--- src/rtl/trng_ctrl_if.sv ---
// Random-word delivery channel: producer drives data/valid, consumer drives ready.
// A word moves on any clock edge where valid && ready.
interface trng_ctrl_if #(
   parameter int WORD_W = 32
) ();
   logic [WORD_W-1:0] data;
   logic              valid;
   logic              ready;

   modport master (output data, output valid, input  ready);
   modport slave  (input  data, input  valid, output ready);
endinterface

--- src/rtl/trng_ctrl.sv ---
// TRNG controller: warms up the ring-oscillator combiner, decimates its bit stream into words
// and hands them out over valid/ready. Optional repetition-count health test: TRNG_HEALTH_EN.
module trng_ctrl #(
   parameter int WORD_W     = 32,
   parameter int DECIM      = 8,
   parameter int WARMUP_CYC = 64,
   parameter int RPT_LIMIT  = 32
) (
   input  logic         i_clock,
   input  logic         i_reset,
   input  logic         i_start,
   input  logic         i_stop,
   input  logic         i_rand_bit,
   output logic         o_ro_enable,
   output logic         o_busy,
   output logic         o_error,
   trng_ctrl_if.master  if_out
);
   localparam int WCW = (WARMUP_CYC > 1) ? $clog2(WARMUP_CYC) : 1;
   localparam int DCW = (DECIM > 1) ? $clog2(DECIM) : 1;
   localparam int BCW = $clog2(WORD_W + 1);

   typedef enum logic [2:0] {S_IDLE, S_WARMUP, S_COLLECT, S_HOLD, S_FAIL} state_t;
   state_t r_state, w_next;

   logic [WCW-1:0]    r_warm;
   logic [DCW-1:0]    r_decim;
   logic [BCW-1:0]    r_bits;
   logic [WORD_W-2:0] r_shift;
   logic [WORD_W-1:0] r_data;
   logic              r_valid, r_ro_en, r_busy, r_error;

   logic              w_sample, w_last_bit, w_warm_done, w_xfer, w_rep_fail;
   logic [WORD_W-1:0] w_shifted;
   logic              w_ro_en_n, w_busy_n, w_error_n, w_valid_n;

   assign w_sample    = (r_state == S_COLLECT) && (r_decim == DCW'(DECIM - 1));
   assign w_shifted   = {r_shift, i_rand_bit};
   assign w_last_bit  = w_sample && (r_bits == BCW'(WORD_W - 1));
   assign w_warm_done = (r_warm == WCW'(WARMUP_CYC - 1));
   assign w_xfer      = r_valid && if_out.ready;

`ifdef TRNG_HEALTH_EN
   localparam int RCW = $clog2(RPT_LIMIT + 1);
   logic [RCW-1:0] r_rep, w_rep_next;
   logic           r_prev, r_rep_first;

   always_comb begin
      if (r_rep_first || (i_rand_bit != r_prev)) w_rep_next = RCW'(1);
      else                                       w_rep_next = r_rep + RCW'(1);
   end

   assign w_rep_fail = w_sample && (w_rep_next >= RCW'(RPT_LIMIT));

   // History survives HOLD; only a pass through WARMUP restarts the count.
   always_ff @(posedge i_clock) begin
      if (i_reset) begin
         r_rep       <= '0;
         r_prev      <= 1'b0;
         r_rep_first <= 1'b0;
      end else if (r_state == S_WARMUP) begin
         r_rep_first <= 1'b1;
      end else if (w_sample) begin
         r_rep       <= w_rep_next;
         r_prev      <= i_rand_bit;
         r_rep_first <= 1'b0;
      end
   end
`else
   // Health test compiled out: the limit has no effect and FAIL is unreachable.
   localparam bit RPT_CFG = (RPT_LIMIT > 0);
   assign w_rep_fail = 1'b0 & RPT_CFG;
`endif

   always_ff @(posedge i_clock) begin
      if (i_reset) r_state <= S_IDLE;
      else         r_state <= w_next;
   end

   always_comb begin
      w_next = r_state;
      case (r_state)
         S_IDLE:    if (i_start && !i_stop) w_next = S_WARMUP;
         S_WARMUP:  if (i_stop)             w_next = S_IDLE;
                    else if (w_warm_done)   w_next = S_COLLECT;
         S_COLLECT: if (i_stop)             w_next = S_IDLE;
                    else if (w_rep_fail)    w_next = S_FAIL;
                    else if (w_last_bit)    w_next = S_HOLD;
         S_HOLD:    if (i_stop)             w_next = S_IDLE;
                    else if (w_xfer)        w_next = S_COLLECT;
         S_FAIL:                            w_next = S_FAIL;
         default:                           w_next = S_IDLE;
      endcase
   end

   // Outputs are registered from the next state; valid lags HOLD entry by one cycle.
   always_comb begin
      w_ro_en_n = (w_next == S_WARMUP) || (w_next == S_COLLECT) || (w_next == S_HOLD);
      w_busy_n  = (w_next != S_IDLE);
      w_error_n = (w_next == S_FAIL);
      w_valid_n = (r_state == S_HOLD) && (w_next == S_HOLD);
   end

   always_ff @(posedge i_clock) begin
      if (i_reset) begin
         r_ro_en <= 1'b0;
         r_busy  <= 1'b0;
         r_error <= 1'b0;
         r_valid <= 1'b0;
      end else begin
         r_ro_en <= w_ro_en_n;
         r_busy  <= w_busy_n;
         r_error <= w_error_n;
         r_valid <= w_valid_n;
      end
   end

   always_ff @(posedge i_clock) begin
      if (i_reset) begin
         r_warm  <= '0;
         r_decim <= '0;
         r_bits  <= '0;
         r_shift <= '0;
         r_data  <= '0;
      end else begin
         if (r_state != S_WARMUP) r_warm <= '0;
         else if (!w_warm_done)   r_warm <= r_warm + WCW'(1);

         // Outside COLLECT everything is held clear, so each word starts from scratch.
         if (r_state != S_COLLECT) begin
            r_decim <= '0;
            r_bits  <= '0;
            r_shift <= '0;
         end else begin
            r_decim <= (r_decim == DCW'(DECIM - 1)) ? '0 : r_decim + DCW'(1);
            if (w_sample) begin
               r_shift <= w_shifted[WORD_W-2:0];
               r_bits  <= r_bits + BCW'(1);
            end
         end

         if (w_last_bit && (w_next == S_HOLD)) r_data <= w_shifted;
      end
   end

   assign o_ro_enable  = r_ro_en;
   assign o_busy       = r_busy;
   assign o_error      = r_error;
   assign if_out.data  = r_data;
   assign if_out.valid = r_valid;
endmodule

--- src/flat_wrapper.sv ---
// flat-port wrapper written by rule: the top's interface ports become plain ports
module trng_ctrl_flat 
#(
   parameter int WORD_W     = 32,
   parameter int DECIM      = 8,
   parameter int WARMUP_CYC = 64,
   parameter int RPT_LIMIT  = 32
)
  (i_clock, i_reset, i_start, i_stop, i_rand_bit, o_ro_enable, o_busy, o_error, if_out_data, if_out_valid, if_out_ready);
  trng_ctrl_if #(.WORD_W(WORD_W)) if_out_i ();
  input  logic i_clock;
  input  logic i_reset;
  input  logic i_start;
  input  logic i_stop;
  input  logic i_rand_bit;
  output logic o_ro_enable;
  output logic o_busy;
  output logic o_error;
  output wire logic [$bits(if_out_i.data)-1:0] if_out_data;
  output wire logic [$bits(if_out_i.valid)-1:0] if_out_valid;
  input wire logic [$bits(if_out_i.ready)-1:0] if_out_ready;
  assign if_out_data = if_out_i.data;
  assign if_out_valid = if_out_i.valid;
  assign if_out_i.ready = if_out_ready;
  trng_ctrl #(.WORD_W(WORD_W), .DECIM(DECIM), .WARMUP_CYC(WARMUP_CYC), .RPT_LIMIT(RPT_LIMIT)) u_core (.i_clock(i_clock), .i_reset(i_reset), .i_start(i_start), .i_stop(i_stop), .i_rand_bit(i_rand_bit), .o_ro_enable(o_ro_enable), .o_busy(o_busy), .o_error(o_error), .if_out(if_out_i));
endmodule
--- config.mk ---
export PLATFORM = asap7
export DESIGN_NAME = trng_ctrl_flat
export DESIGN_NICKNAME = d
export VERILOG_FILES = /design/src/rtl/trng_ctrl_if.sv /design/src/rtl/trng_ctrl.sv /design/src/flat_wrapper.sv
export SDC_FILE = /design/constraint.sdc
export NUM_CORES = 1
export LEC_CHECK = 0
export ABC_AREA = 1
export BUFFER_PORTS_ARGS = -buffer_cell BUFx2_ASAP7_75t_R
export CAP_MARGIN = 25
export CORE_UTILIZATION = 53
export CORNER = WC
export CTS_CLUSTER_DIAMETER = 5
export DETAILED_ROUTE_END_ITERATION = 8
export PLACE_DENSITY_LB_ADDON = 0.25
export SYNTH_ARGS = -nofsm -noshare
export SYNTH_HDL_FRONTEND = slang
export SYNTH_SLANG_ARGS = --single-unit
--- constraint.sdc ---
# times in ps, capacitances in fF
create_clock -name i_clock -period 371 [get_ports i_clock]
set_input_delay 37.1 -clock i_clock [delete_from_list [all_inputs] [get_ports i_clock]]
set_output_delay 37.1 -clock i_clock [all_outputs]
set_load 2 [all_outputs]
==> run_results.csv, run 1 <==
group,metric,value,unit
detailed_routing,route.detailed.drc,0,
critical_path,worstPathCellList,"NOR2x1 -> NAND2x1 -> NOR2x1 -> AND2x4 -> NAND2x2 -> BUFx6f -> OAI21x1 -> AOI21x1",
clocking,cts.path.max_buffers,2,
power,power,0.370,mW
layout,final_nets,470,
placement,dpl-instance-area,57.1,um2
detailed_routing,ant_nets,0,
clocking,cts_root_buffer,"BUFx2",
sta,setup_viol_count_final,0,
layout,num_antenna_cells,0,
grt,overflow,0,
die,initial_core_util,54.2,%
detailed_routing,dr_total_vias,3259,
sta,fin_worst_skew,10.2,ps
yosys,yosys-top-cells-count,"87 x INVx1, 84 x DFFHQNx1, 67 x OA21x2",
critical_path,critical_path_required,445,ps
sta,rsz0062_at_grt,"true",
placement,pre_cts_slack,6.91,ps
yosys,seq_area_frac_synth,47.0,%
power,power.density,6100,mW/mm2
critical_path,cp.arrival,445,ps
die,die_y,11.9,um
grt,use_m2,15.5,%
die,coreArea,96.1,um2
placement,dp_hpwl,538,um
placement,gp_congestion,0.526,
worst_hold_path,worstHoldPathCells,5,
yosys,syn_inst,389,
grt,grt_use_total,6.90,%
yosys,syn_area,52.1,um2
critical_path,crit_top_cell,"NOR2x1",
placement,dp.cells,508,
yosys,netlist.area_leader.share,47.0,%
placement,numPortBuffers,41,
yosys,synth_area_leader_cell,"DFFHQNx1",
sta,fmax,2.70,GHz
clocking,path_clk_slew,61,ps
clocking,cts_buffers,9,
layout,n_fill_cell,504,
worst_hold_path,min_from,"i_start",
critical_path,worst_setup_path_start_kind,"flop",
yosys,yosys_warnings,1,
layout,syn_to_final_growth,16.3,%
critical_path,path_buf_inv,1,
yosys,ys.flop_type,"DFFHQNx1",
sta,maxSlewHeadroom,58.8,%
yosys,synth_fp_nets,395,
run_status,status,"completed",
layout,final_util,63.1,%
sta,post-route-min-period,371,ps
grt,grt_max_degree,28,
die,fp.dieW,11.9,um
sta,finalHoldViolCount,0,
yosys,synthArstFlopShare,0,%
detailed_routing,totalWireLength,751,um
critical_path,critPathKind,"reg -> reg",
sta,slew_viol_final,0,
critical_path,path_max_fanout,8,
clocking,clkSinkCount,84,
yosys,ys_types,26,
grt,grt_pass1_vias,3056,
die,fp-row-count,36,
sta,tightest_slew,132,ps
sta,post-route-period-util,100,%
detailed_routing,drt_pass1_iterations,2,
worst_hold_path,hold_class,"in -> reg",
die,die_area,142,um2
grt,use_m4,2.23,%
critical_path,rrSetupSlack,0.09,ps
grt,grt_pass1_wl,1270,um
critical_path,slowest_delay,95,ps
yosys,avgSynthCellArea,0.134,um2
critical_path,reg2regPathDepth,8,
layout,layout.cells.non_filler,541,
clocking,cts_tree,"done",
flow_run,cap_violations,0,
critical_path,critPathSlowestCell,"DFFHQNx1",
critical_path,crit_family,"simple AND/OR/NAND/NOR gates",
critical_path,r2r_start,"u_core.r_bits[1]",
detailed_routing,viasPerCell,6.02,
critical_path,reg2reg_to,"u_core.if_out.data[1]",
grt,grt.busiest_layer,"M2",
detailed_routing,drt_iter0_drc,68,
layout,drive_above_1_share,38.8,%
clocking,clk_latency,99,ps
worst_hold_path,holdPathEnd,"u_core.r_state[0]",
die,io_pins,42,
yosys,yosysMostFrequentCell,"INVx1",
sta,setup_tns,0,ps
power,cellLeakagePower,863,nW
grt,grtUsagem3,13.0,%
critical_path,endpoint_kind,"flop",
yosys,synth_seq_cells,84,
clocking,htreeDepth,3,
layout,fin_area,60.6,um2
yosys,synthTopCellsByArea,"DFFHQNx1 47%, OA21x2 13%, AOI21x1 8.7%",
sta,setup_slack,0.0895,ps
detailed_routing,post_drt_wl_per_cell,1.39,um
power,ir_worst_vdd,2.57,mV
sta,holdWs,5.72,ps
-- worst max path at each step --
stage	startpoint	end	slack, ps	cells after the start
2_1_floorplan	u_core.r_state[1]	u_core.if_out.data[10]	-13	8
3_3_place_gp	u_core.r_decim[1]	u_core.if_out.data[4]	11	8
3_5_place_dp	u_core.r_decim[1]	u_core.if_out.data[3]	7	8
4_1_cts	u_core.r_state[1]	u_core.r_shift[27]	0.9	7
5_1_grt	u_core.r_bits[1]	u_core.if_out.data[1]	-12	8
6_report	u_core.r_bits[1]	u_core.if_out.data[1]	0.09	8
-- power breakdown --
group	internal, mW	total [mW]	switching [mW]
Combinational	0.00486	0.0125	0.00702
Sequential	0.210	0.210	0.000264
Clock	0.0781	0.147	0.0686
Total	0.293	0.370	0.0759
-- layout by cell type, fill, tap and decap left out, drive strengths merged --
| master | instances |
|---|---|
| AND2 | 2 |
| AND3 | 9 |
| AND5 | 1 |
| AO21 | 4 |
| AOI21 | 39 |
| BUF | 100 |
| DFFHQN | 84 |
| INV | 88 |
| NAND2 | 17 |
| NAND3 | 2 |
| NOR2 | 14 |
| NOR3 | 1 |
| OA21 | 67 |
| OA211 | 1 |
| OAI21 | 33 |
| OR2 | 1 |
| OR3 | 3 |
| XOR2 | 3 |
-- sequential cells by signal, summed over array words and instances, names as in the netlist --
name / cells
u_core.if_out.data: 32
u_core.r_shift: 31
u_core.r_bits: 6
u_core.r_warm: 6
u_core.r_decim: 3
u_core.r_state: 3
u_core.if_out.valid: 1
u_core.o_busy: 1
u_core.o_ro_enable: 1
-- layer usage --
metal	up-vias	wire, um
M1	1374	-
M2	1730	312
M3	121	356
M4	34	54
M5	0	28
M6	0	0
M7	-	0
-- area by class of cell --
| class | instances | area [um2] | area share [%] |
|---|---|---|---|
| Tap cell | 72 | 2.10 | 3.46 |
| Clock buffer | 16 | 2.06 | 3.39 |
| Inverter | 88 | 3.89 | 6.42 |
| Multi-Input combinational cell | 197 | 21.2 | 35.0 |
| Timing Repair Buffer | 84 | 6.84 | 11.3 |
| Sequential cell | 84 | 24.5 | 40.4 |
-- worst min-delay path, cell delays in order --
cell and delay (ps):
BUFx2 23, INVx1 10, OR3x1 23, OAI21x1 14
AND2x2 29
-- repair_timing --
item / 4_1_cts / 5_1_grt
hold buffers: 6 / 1
resized for setup: 2 / 8
pin swaps: 1 / 10
setup endpoints to repair: 14 / 64
endpoints found under the hold margin: 5 / 1
cloned: 0 / 2
setup buffers: 4 / 4
-- cell families (layout without fill, tap and decap cells) --
| logic type | Yosys count | after routing | synth area share (%) |
|---|---|---|---|
| buffers and inverters | 108 | 188 | 12.2 |
| xor gates and xnor gates | 3 | 3 | 0.924 |
| AOI/OAI and AO/OA | 144 | 144 | 30.1 |
| DFF | 84 | 84 | 47.0 |
| and+or+nand+nor | 50 | 50 | 9.68 |
Power figures use the tool's default switching activity.
==> run 2: changes to the inputs <==
REMOVE_ABC_BUFFERS = 1   (was unset)
==> run 2 against run 1 <==
  * The flow now finishes with violations (negative setup slack)
  * Final cell count is 1.1% lower
  * Sequential share of layout area grew 0.22 points
  * Critical path depth down 1
  * Routed wire length down 0.67%
  * Worst setup slack worse by 0.36 ps
  * Largest cell class unchanged
  * Largest power group unchanged
==> run_results.csv, run 2 (synthesized netlist as in run 1, its figures left out) <==
group,metric,value,unit
run_status,status,"finished with violations",
run_status,violations,"negative setup slack",
sta,holdWs,10.5,ps
clocking,cts_root_buffer,"BUFx2",
flow_run,cap_violations,0,
layout,final_nets,464,
detailed_routing,post_drt_wl_per_cell,1.39,um
detailed_routing,routed-wl-m4,51,um
critical_path,reg2reg_to,"u_core.r_shift[16]",
clocking,clk_latency,102,ps
critical_path,critical_path_required,452,ps
detailed_routing,drt_iter0_drc,91,
placement,pre_cts_slack,8.28,ps
critical_path,reg2regPathDepth,7,
critical_path,worst_setup_path_start_kind,"flop",
clocking,clkSinkCount,84,
die,initial_core_util,54.2,%
critical_path,r2r_start,"u_core.r_state[1]",
die,coreArea,96.1,um2
die,io_pins,42,
die,die_area,142,um2
critical_path,critPathSlowestCell,"DFFHQNx1",
grt,grt_pass1_vias,3158,
critical_path,rrSetupSlack,-0.3,ps
sta,setup_slack,-0.268,ps
sta,setup_viol_count_final,1,
sta,fmax,2.69,GHz
detailed_routing,dr_total_vias,3171,
layout,multi_input_area,21.2,um2
detailed_routing,drt_pass1_iterations,4,
critical_path,cp.arrival,452,ps
layout,final_util,62.8,%
layout,num_antenna_cells,0,
placement,numPortBuffers,41,
power,p_int,0.291,mW
power,power,0.376,mW
layout,drive_above_1_share,37.8,%
power,netSwitchingFraction,22.3,%
sta,post-route-period-util,100,%
die,fp.dieW,11.9,um
critical_path,endpoint_kind,"flop",
die,die_y,11.9,um
critical_path,worstPathCellList,"INVx2 -> NAND3x2 -> BUFx2 -> NOR2x1 -> BUFx3 -> OA21x2 -> OA21x2",
sta,post-route-min-period,371,ps
detailed_routing,ant_nets,0,
critical_path,slowest_delay,100,ps
critical_path,crit_top_cell,"OA21x2",
sta,rsz0062_at_grt,"true",
die,fp-row-count,36,
sta,tightest_slew,142,ps
clocking,cts_buffers,9,
power,p_switching,0.0838,mW
layout,n_fill_cell,518,
worst_hold_path,worstHoldPathCells,4,
worst_hold_path,hold_class,"in -> reg",
layout,regArea,24.5,um2
power,power.density,6230,mW/mm2
power,ir_worst_vdd,3.01,mV
sta,finalHoldViolCount,0,
power,cellLeakagePower,858,nW
power,power_frac_seq,56.0,%
critical_path,path_max_fanout,8,
sta,maxSlewHeadroom,55.6,%
grt,grt_use_total,7.19,%
clocking,cts_tree,"done",
grt,overflow,0,
sta,slew_viol_final,0,
grt,grt_pass1_wl,1320,um
clocking,path_clk_slew,67,ps
layout,mostFrequentLayoutCells,"86 x INVx1, 84 x DFFHQNx1, 72 x BUFx2",
sta,fin_worst_skew,11.3,ps
detailed_routing,dr_wl_m3,343,um
power,p_comb_share,3.3,%
grt,grt_max_degree,25,
clocking,cts.path.max_buffers,2,
placement,gp_congestion,0.528,
worst_hold_path,holdPathEnd,"u_core.r_shift[0]",
layout,final_common_cell,"INVx1",
worst_hold_path,min_from,"i_rand_bit",
power,p_clk_share,40.7,%
layout,syn_to_final_growth,15.7,%
detailed_routing,viasPerCell,5.93,
layout,largest_reg_flops,32,
detailed_routing,route.detailed.drc,0,
clocking,htreeDepth,3,
placement,dp_hpwl,541,um
critical_path,critPathKind,"reg -> reg",
detailed_routing,wl_m2,315,um
detailed_routing,totalWireLength,746,um
==> run 2: per-stage QoR <==
step | area, um2 | instances | setup TNS [ps]
after floorplan | 49.6 | 369 | -10250
after global placement | 57.2 | 508 | 0
after detailed placement | 57.2 | 508 | 0
after CTS | 60.0 | 533 | -64.9
after global routing | 60.3 | 535 | -515
final | 60.3 | 535 | -0.268
==> run 2: worst max-delay path by stage <==
stage,cells past startpoint,endpoint,slack (ps),from
floorplan,6,u_core.r_shift[10],-151,u_core.r_state[1]
global placement,7,u_core.r_shift[8],13,u_core.r_state[1]
detailed placement,7,u_core.r_shift[6],8,u_core.r_state[1]
CTS,7,u_core.r_shift[6],-6,u_core.r_state[1]
global route,8,u_core.if_out.data[1],-13,u_core.r_bits[0]
finish,7,u_core.r_shift[16],-0.3,u_core.r_state[1]
==> run 2: worst max-delay path: cells and delay by family, from the launching register on <==
kind / cells / cell delay, ps
AOI/OAI and AO/OA: 2 / 65
buffers and inverters: 3 / 122
and+or+nand+nor: 2 / 60
DFF: 1 / 100
==> run 2: timing repair <==
action,in CTS,in global routing
gates cloned,0,0
setup buffers,3,2
resized for setup,0,6
hold endpoints to repair,6,1
hold buffers,6,1
endpoints found under the setup margin,37,65
==> run 2: layout make-up <==
class	count	area share (%)
Sequential cell	84	40.6
Multi-Input combinational cell	197	35.2
Timing Repair Buffer	78	10.7
Inverter	88	6.43
Tap cell	72	3.48
Clock buffer	12	2.88
Clock inverter	4	0.653
==> run 2: layer usage <==
metal	global-route usage [%]	share of wire [%]
M4	2.20	6.8
M5	3.56	4.7
M3	13.6	46
M7	0	0
M6	0	0
M2	16.1	42
==> run 2: power by group through the flow <==
stage | combinational, mW | clock, mW | sequential, mW
2_1_floorplan | 0.0114 | 0 | 0.220
3_3_place_gp | 0.0116 | 0 | 0.219
3_5_place_dp | 0.0116 | 0 | 0.219
4_1_cts | 0.0123 | 0.155 | 0.211
5_1_grt | 0.0132 | 0.162 | 0.211
6_report | 0.0124 | 0.153 | 0.211
==> run 3: changes to the inputs <==
ABC_AREA = 0   (was 1)
==> run 3 against run 2 <==
  * The run still ends with negative setup slack unresolved
  * Register-to-register slack worse by 66 ps
  * Power down 14%
  * Combinational power down 44%
  * Critical endpoint is now u_core.if_out.data[17]
  * Highest routed layer unchanged
==> run_results.csv, run 3 <==
group,metric,value,unit
die,die_area,148,um2
yosys,synthTopCellsByArea,"DFFHQNx1 45%, INVx1 8.3%, AO221x1 8.0%",
detailed_routing,totalWireLength,849,um
yosys,netlist.area_leader.share,44.9,%
sta,setup_tns,-3749,ps
yosys,avgSynthCellArea,0.135,um2
sta,fin_worst_skew,10.2,ps
grt,grtUsagem3,13.1,%
power,cellLeakagePower,880,nW
yosys,synth_area_leader_cell,"DFFHQNx1",
placement,gp_congestion,0.505,
clocking,htreeDepth,3,
yosys,syn_area,54.6,um2
clocking,cts.path.max_buffers,2,
sta,tightest_slew,148,ps
layout,n_fill_cell,550,
grt,grt_use_total,6.97,%
yosys,yosysMostFrequentCell,"INVx1",
yosys,yosys_warnings,1,
die,coreArea,101,um2
layout,largest_reg_flops,32,
critical_path,endpoint,"u_core.if_out.data[17]",
critical_path,cp.arrival,515,ps
placement,dp_hpwl,496,um
sta,holdWs,11.0,ps
sta,maxSlewHeadroom,53.8,%
sta,post-route-period-util,118,%
grt,overflow,0,
grt,grt_pass1_wl,1360,um
grt,use_m2,16.5,%
critical_path,reg2reg_to,"u_core.if_out.data[17]",
sta,setup_slack,-66.2,ps
layout,final_common_cell,"INVx1",
detailed_routing,drt_iter0_drc,115,
sta,finalHoldViolCount,0,
run_status,violations,"negative setup slack",
placement,pre_cts_slack,-65.5,ps
sta,fmax,2.29,GHz
worst_hold_path,min_from,"if_out_ready",
power,ir_worst_vdd,2.11,mV
sta,rsz0062_at_grt,"true",
power,power.density,5350,mW/mm2
critical_path,path_max_fanout,7,
critical_path,worst_setup_path_start_kind,"flop",
grt,use_m4,2.31,%
die,initial_core_util,54.1,%
detailed_routing,viasPerCell,6.14,
detailed_routing,post_drt_wl_per_cell,1.58,um
die,fp.dieW,12.2,um
critical_path,reg2regPathDepth,7,
grt,grt.busiest_layer,"M2",
yosys,synthArstFlopShare,0,%
placement,numPortBuffers,41,
yosys,synth_seq_cells,84,
yosys,ys_types,27,
die,io_pins,42,
die,fp-row-count,37,
yosys,seq_area_frac_synth,44.9,%
layout,syn_to_final_growth,10.1,%
placement,dpl-instance-area,54.7,um2
critical_path,r2r_start,"u_core.r_decim[2]",
critical_path,endpoint_kind,"flop",
detailed_routing,drt_pass1_iterations,4,
layout,drive_above_1_share,40.2,%
clocking,path_clk_slew,62,ps
layout,num_antenna_cells,0,
detailed_routing,dr_total_vias,3309,
sta,slew_viol_final,0,
clocking,cts_root_buffer,"BUFx2",
critical_path,critical_path_required,448,ps
layout,final_nets,466,
yosys,yosys-top-cells-count,"104 x INVx1, 84 x DFFHQNx1, 36 x NAND2x1",
run_status,status,"finished with violations",
flow_run,cap_violations,0,
clocking,clk_latency,100,ps
worst_hold_path,hold_class,"in -> reg",
power,power,0.322,mW
layout,mostFrequentLayoutCells,"104 x INVx1, 90 x BUFx2, 84 x DFFHQNx1",
layout,fin_area,60.1,um2
yosys,syn_inst,405,
grt,grt_pass1_vias,3106,
detailed_routing,ant_nets,0,
grt,grt_max_degree,35,
critical_path,cp-startpoint,"u_core.r_decim[2]",
clocking,cts_tree,"done",
sta,post-route-min-period,437,ps
critical_path,critPathKind,"reg -> reg",
die,die_y,12.2,um
clocking,cts_buffers,9,
clocking,clkSinkCount,84,
sta,setup_viol_count_final,71,
yosys,ys.flop_type,"DFFHQNx1",
detailed_routing,route.detailed.drc,0,
critical_path,rrSetupSlack,-66,ps
## run 3: cell count changes after synthesis, moves of 6 or more
cell,previous run,this run
BUFx6f,0,30
BUFx2,8,16
AO221x1,0,30
OA21x2,67,8
AND2x2,1,7
NAND2x1,14,36
NOR2x1,13,4
INVx1,87,104
OAI21x1,33,4
OR3x1,3,9
AOI21x1,39,1
OA211x2,1,33
## run 3: cell type report
class | count | area [um2] | share of cell area, %
clock buffer | 13 | 1.04 | 1.72
inverter | 105 | 4.61 | 7.66
clock inverter | 3 | 0.248 | 0.412
multi-input combinational | 160 | 18.6 | 30.9
timing repair buffer | 100 | 8.98 | 14.9
sequential | 84 | 24.5 | 40.7
tap | 74 | 2.16 | 3.59
## run 3: kinds of logic (layout without fill, tap and decap cells)
kind of cell | count (synthesis) | count (layout) | share of synthesized area (%)
buffers and inverters | 161 | 221 | 22.4
flip-flops | 84 | 84 | 44.9
AO/OA/AOI/OAI | 82 | 82 | 19.2
AND/OR/NAND/NOR | 73 | 73 | 12.1
XOR/XNOR | 5 | 5 | 1.47
## run 3: worst min-delay path by stage
stage	endpoint	cells after the start	slack [ps]
floorplan	u_core.if_out.valid	2	48
global placement	u_core.if_out.valid	3	85
detailed placement	u_core.if_out.valid	3	85
CTS	u_core.if_out.data[0]	3	0.9
global route	u_core.if_out.valid	5	1
finish	u_core.if_out.valid	5	11
## run 3: critical path, stage by stage (launching register included)
cell and delay, ps:
DFFHQNx1 92, OR3x2 58, OR5x1 71, OR3x2 63, BUFx6f 37, BUFx12f 33
NAND2x2 16, OA211x2 40
## run 3: where the power goes
group	switching [mW]	total (mW)	internal, mW
Sequential	0.000162	0.210	0.210
Combinational	0.00337	0.00694	0.00292
Clock	0.0703	0.105	0.0342
Total	0.0738	0.322	0.247
## run 3: what timing repair did
item / CTS / global route
endpoints found under the setup margin: 72 / 72
hold endpoints to repair: 8 / 2
cloned: 4 / 3
gates resized for setup: 9 / 33
hold buffers: 7 / 1
setup buffers: 6 / 11
pin swaps: 9 / 30
## run 3: layer usage
metal	part of all wire, %	vias to the layer above	wire, um
M7	0	-	0
M6	0	0	0
M5	2.7	0	23
M4	8.0	33	68
M3	46	146	388
M2	43	1747	369
M1	-	1383	-
## run 3: metrics by stage
stage | cells | utilization (%)
final | 539 | 59.6
after global routing | 539 | 59.6
after CTS | 527 | 57.2
after global placement | 494 | 54.2
after detailed placement | 494 | 54.2
after floorplan | 349 | -
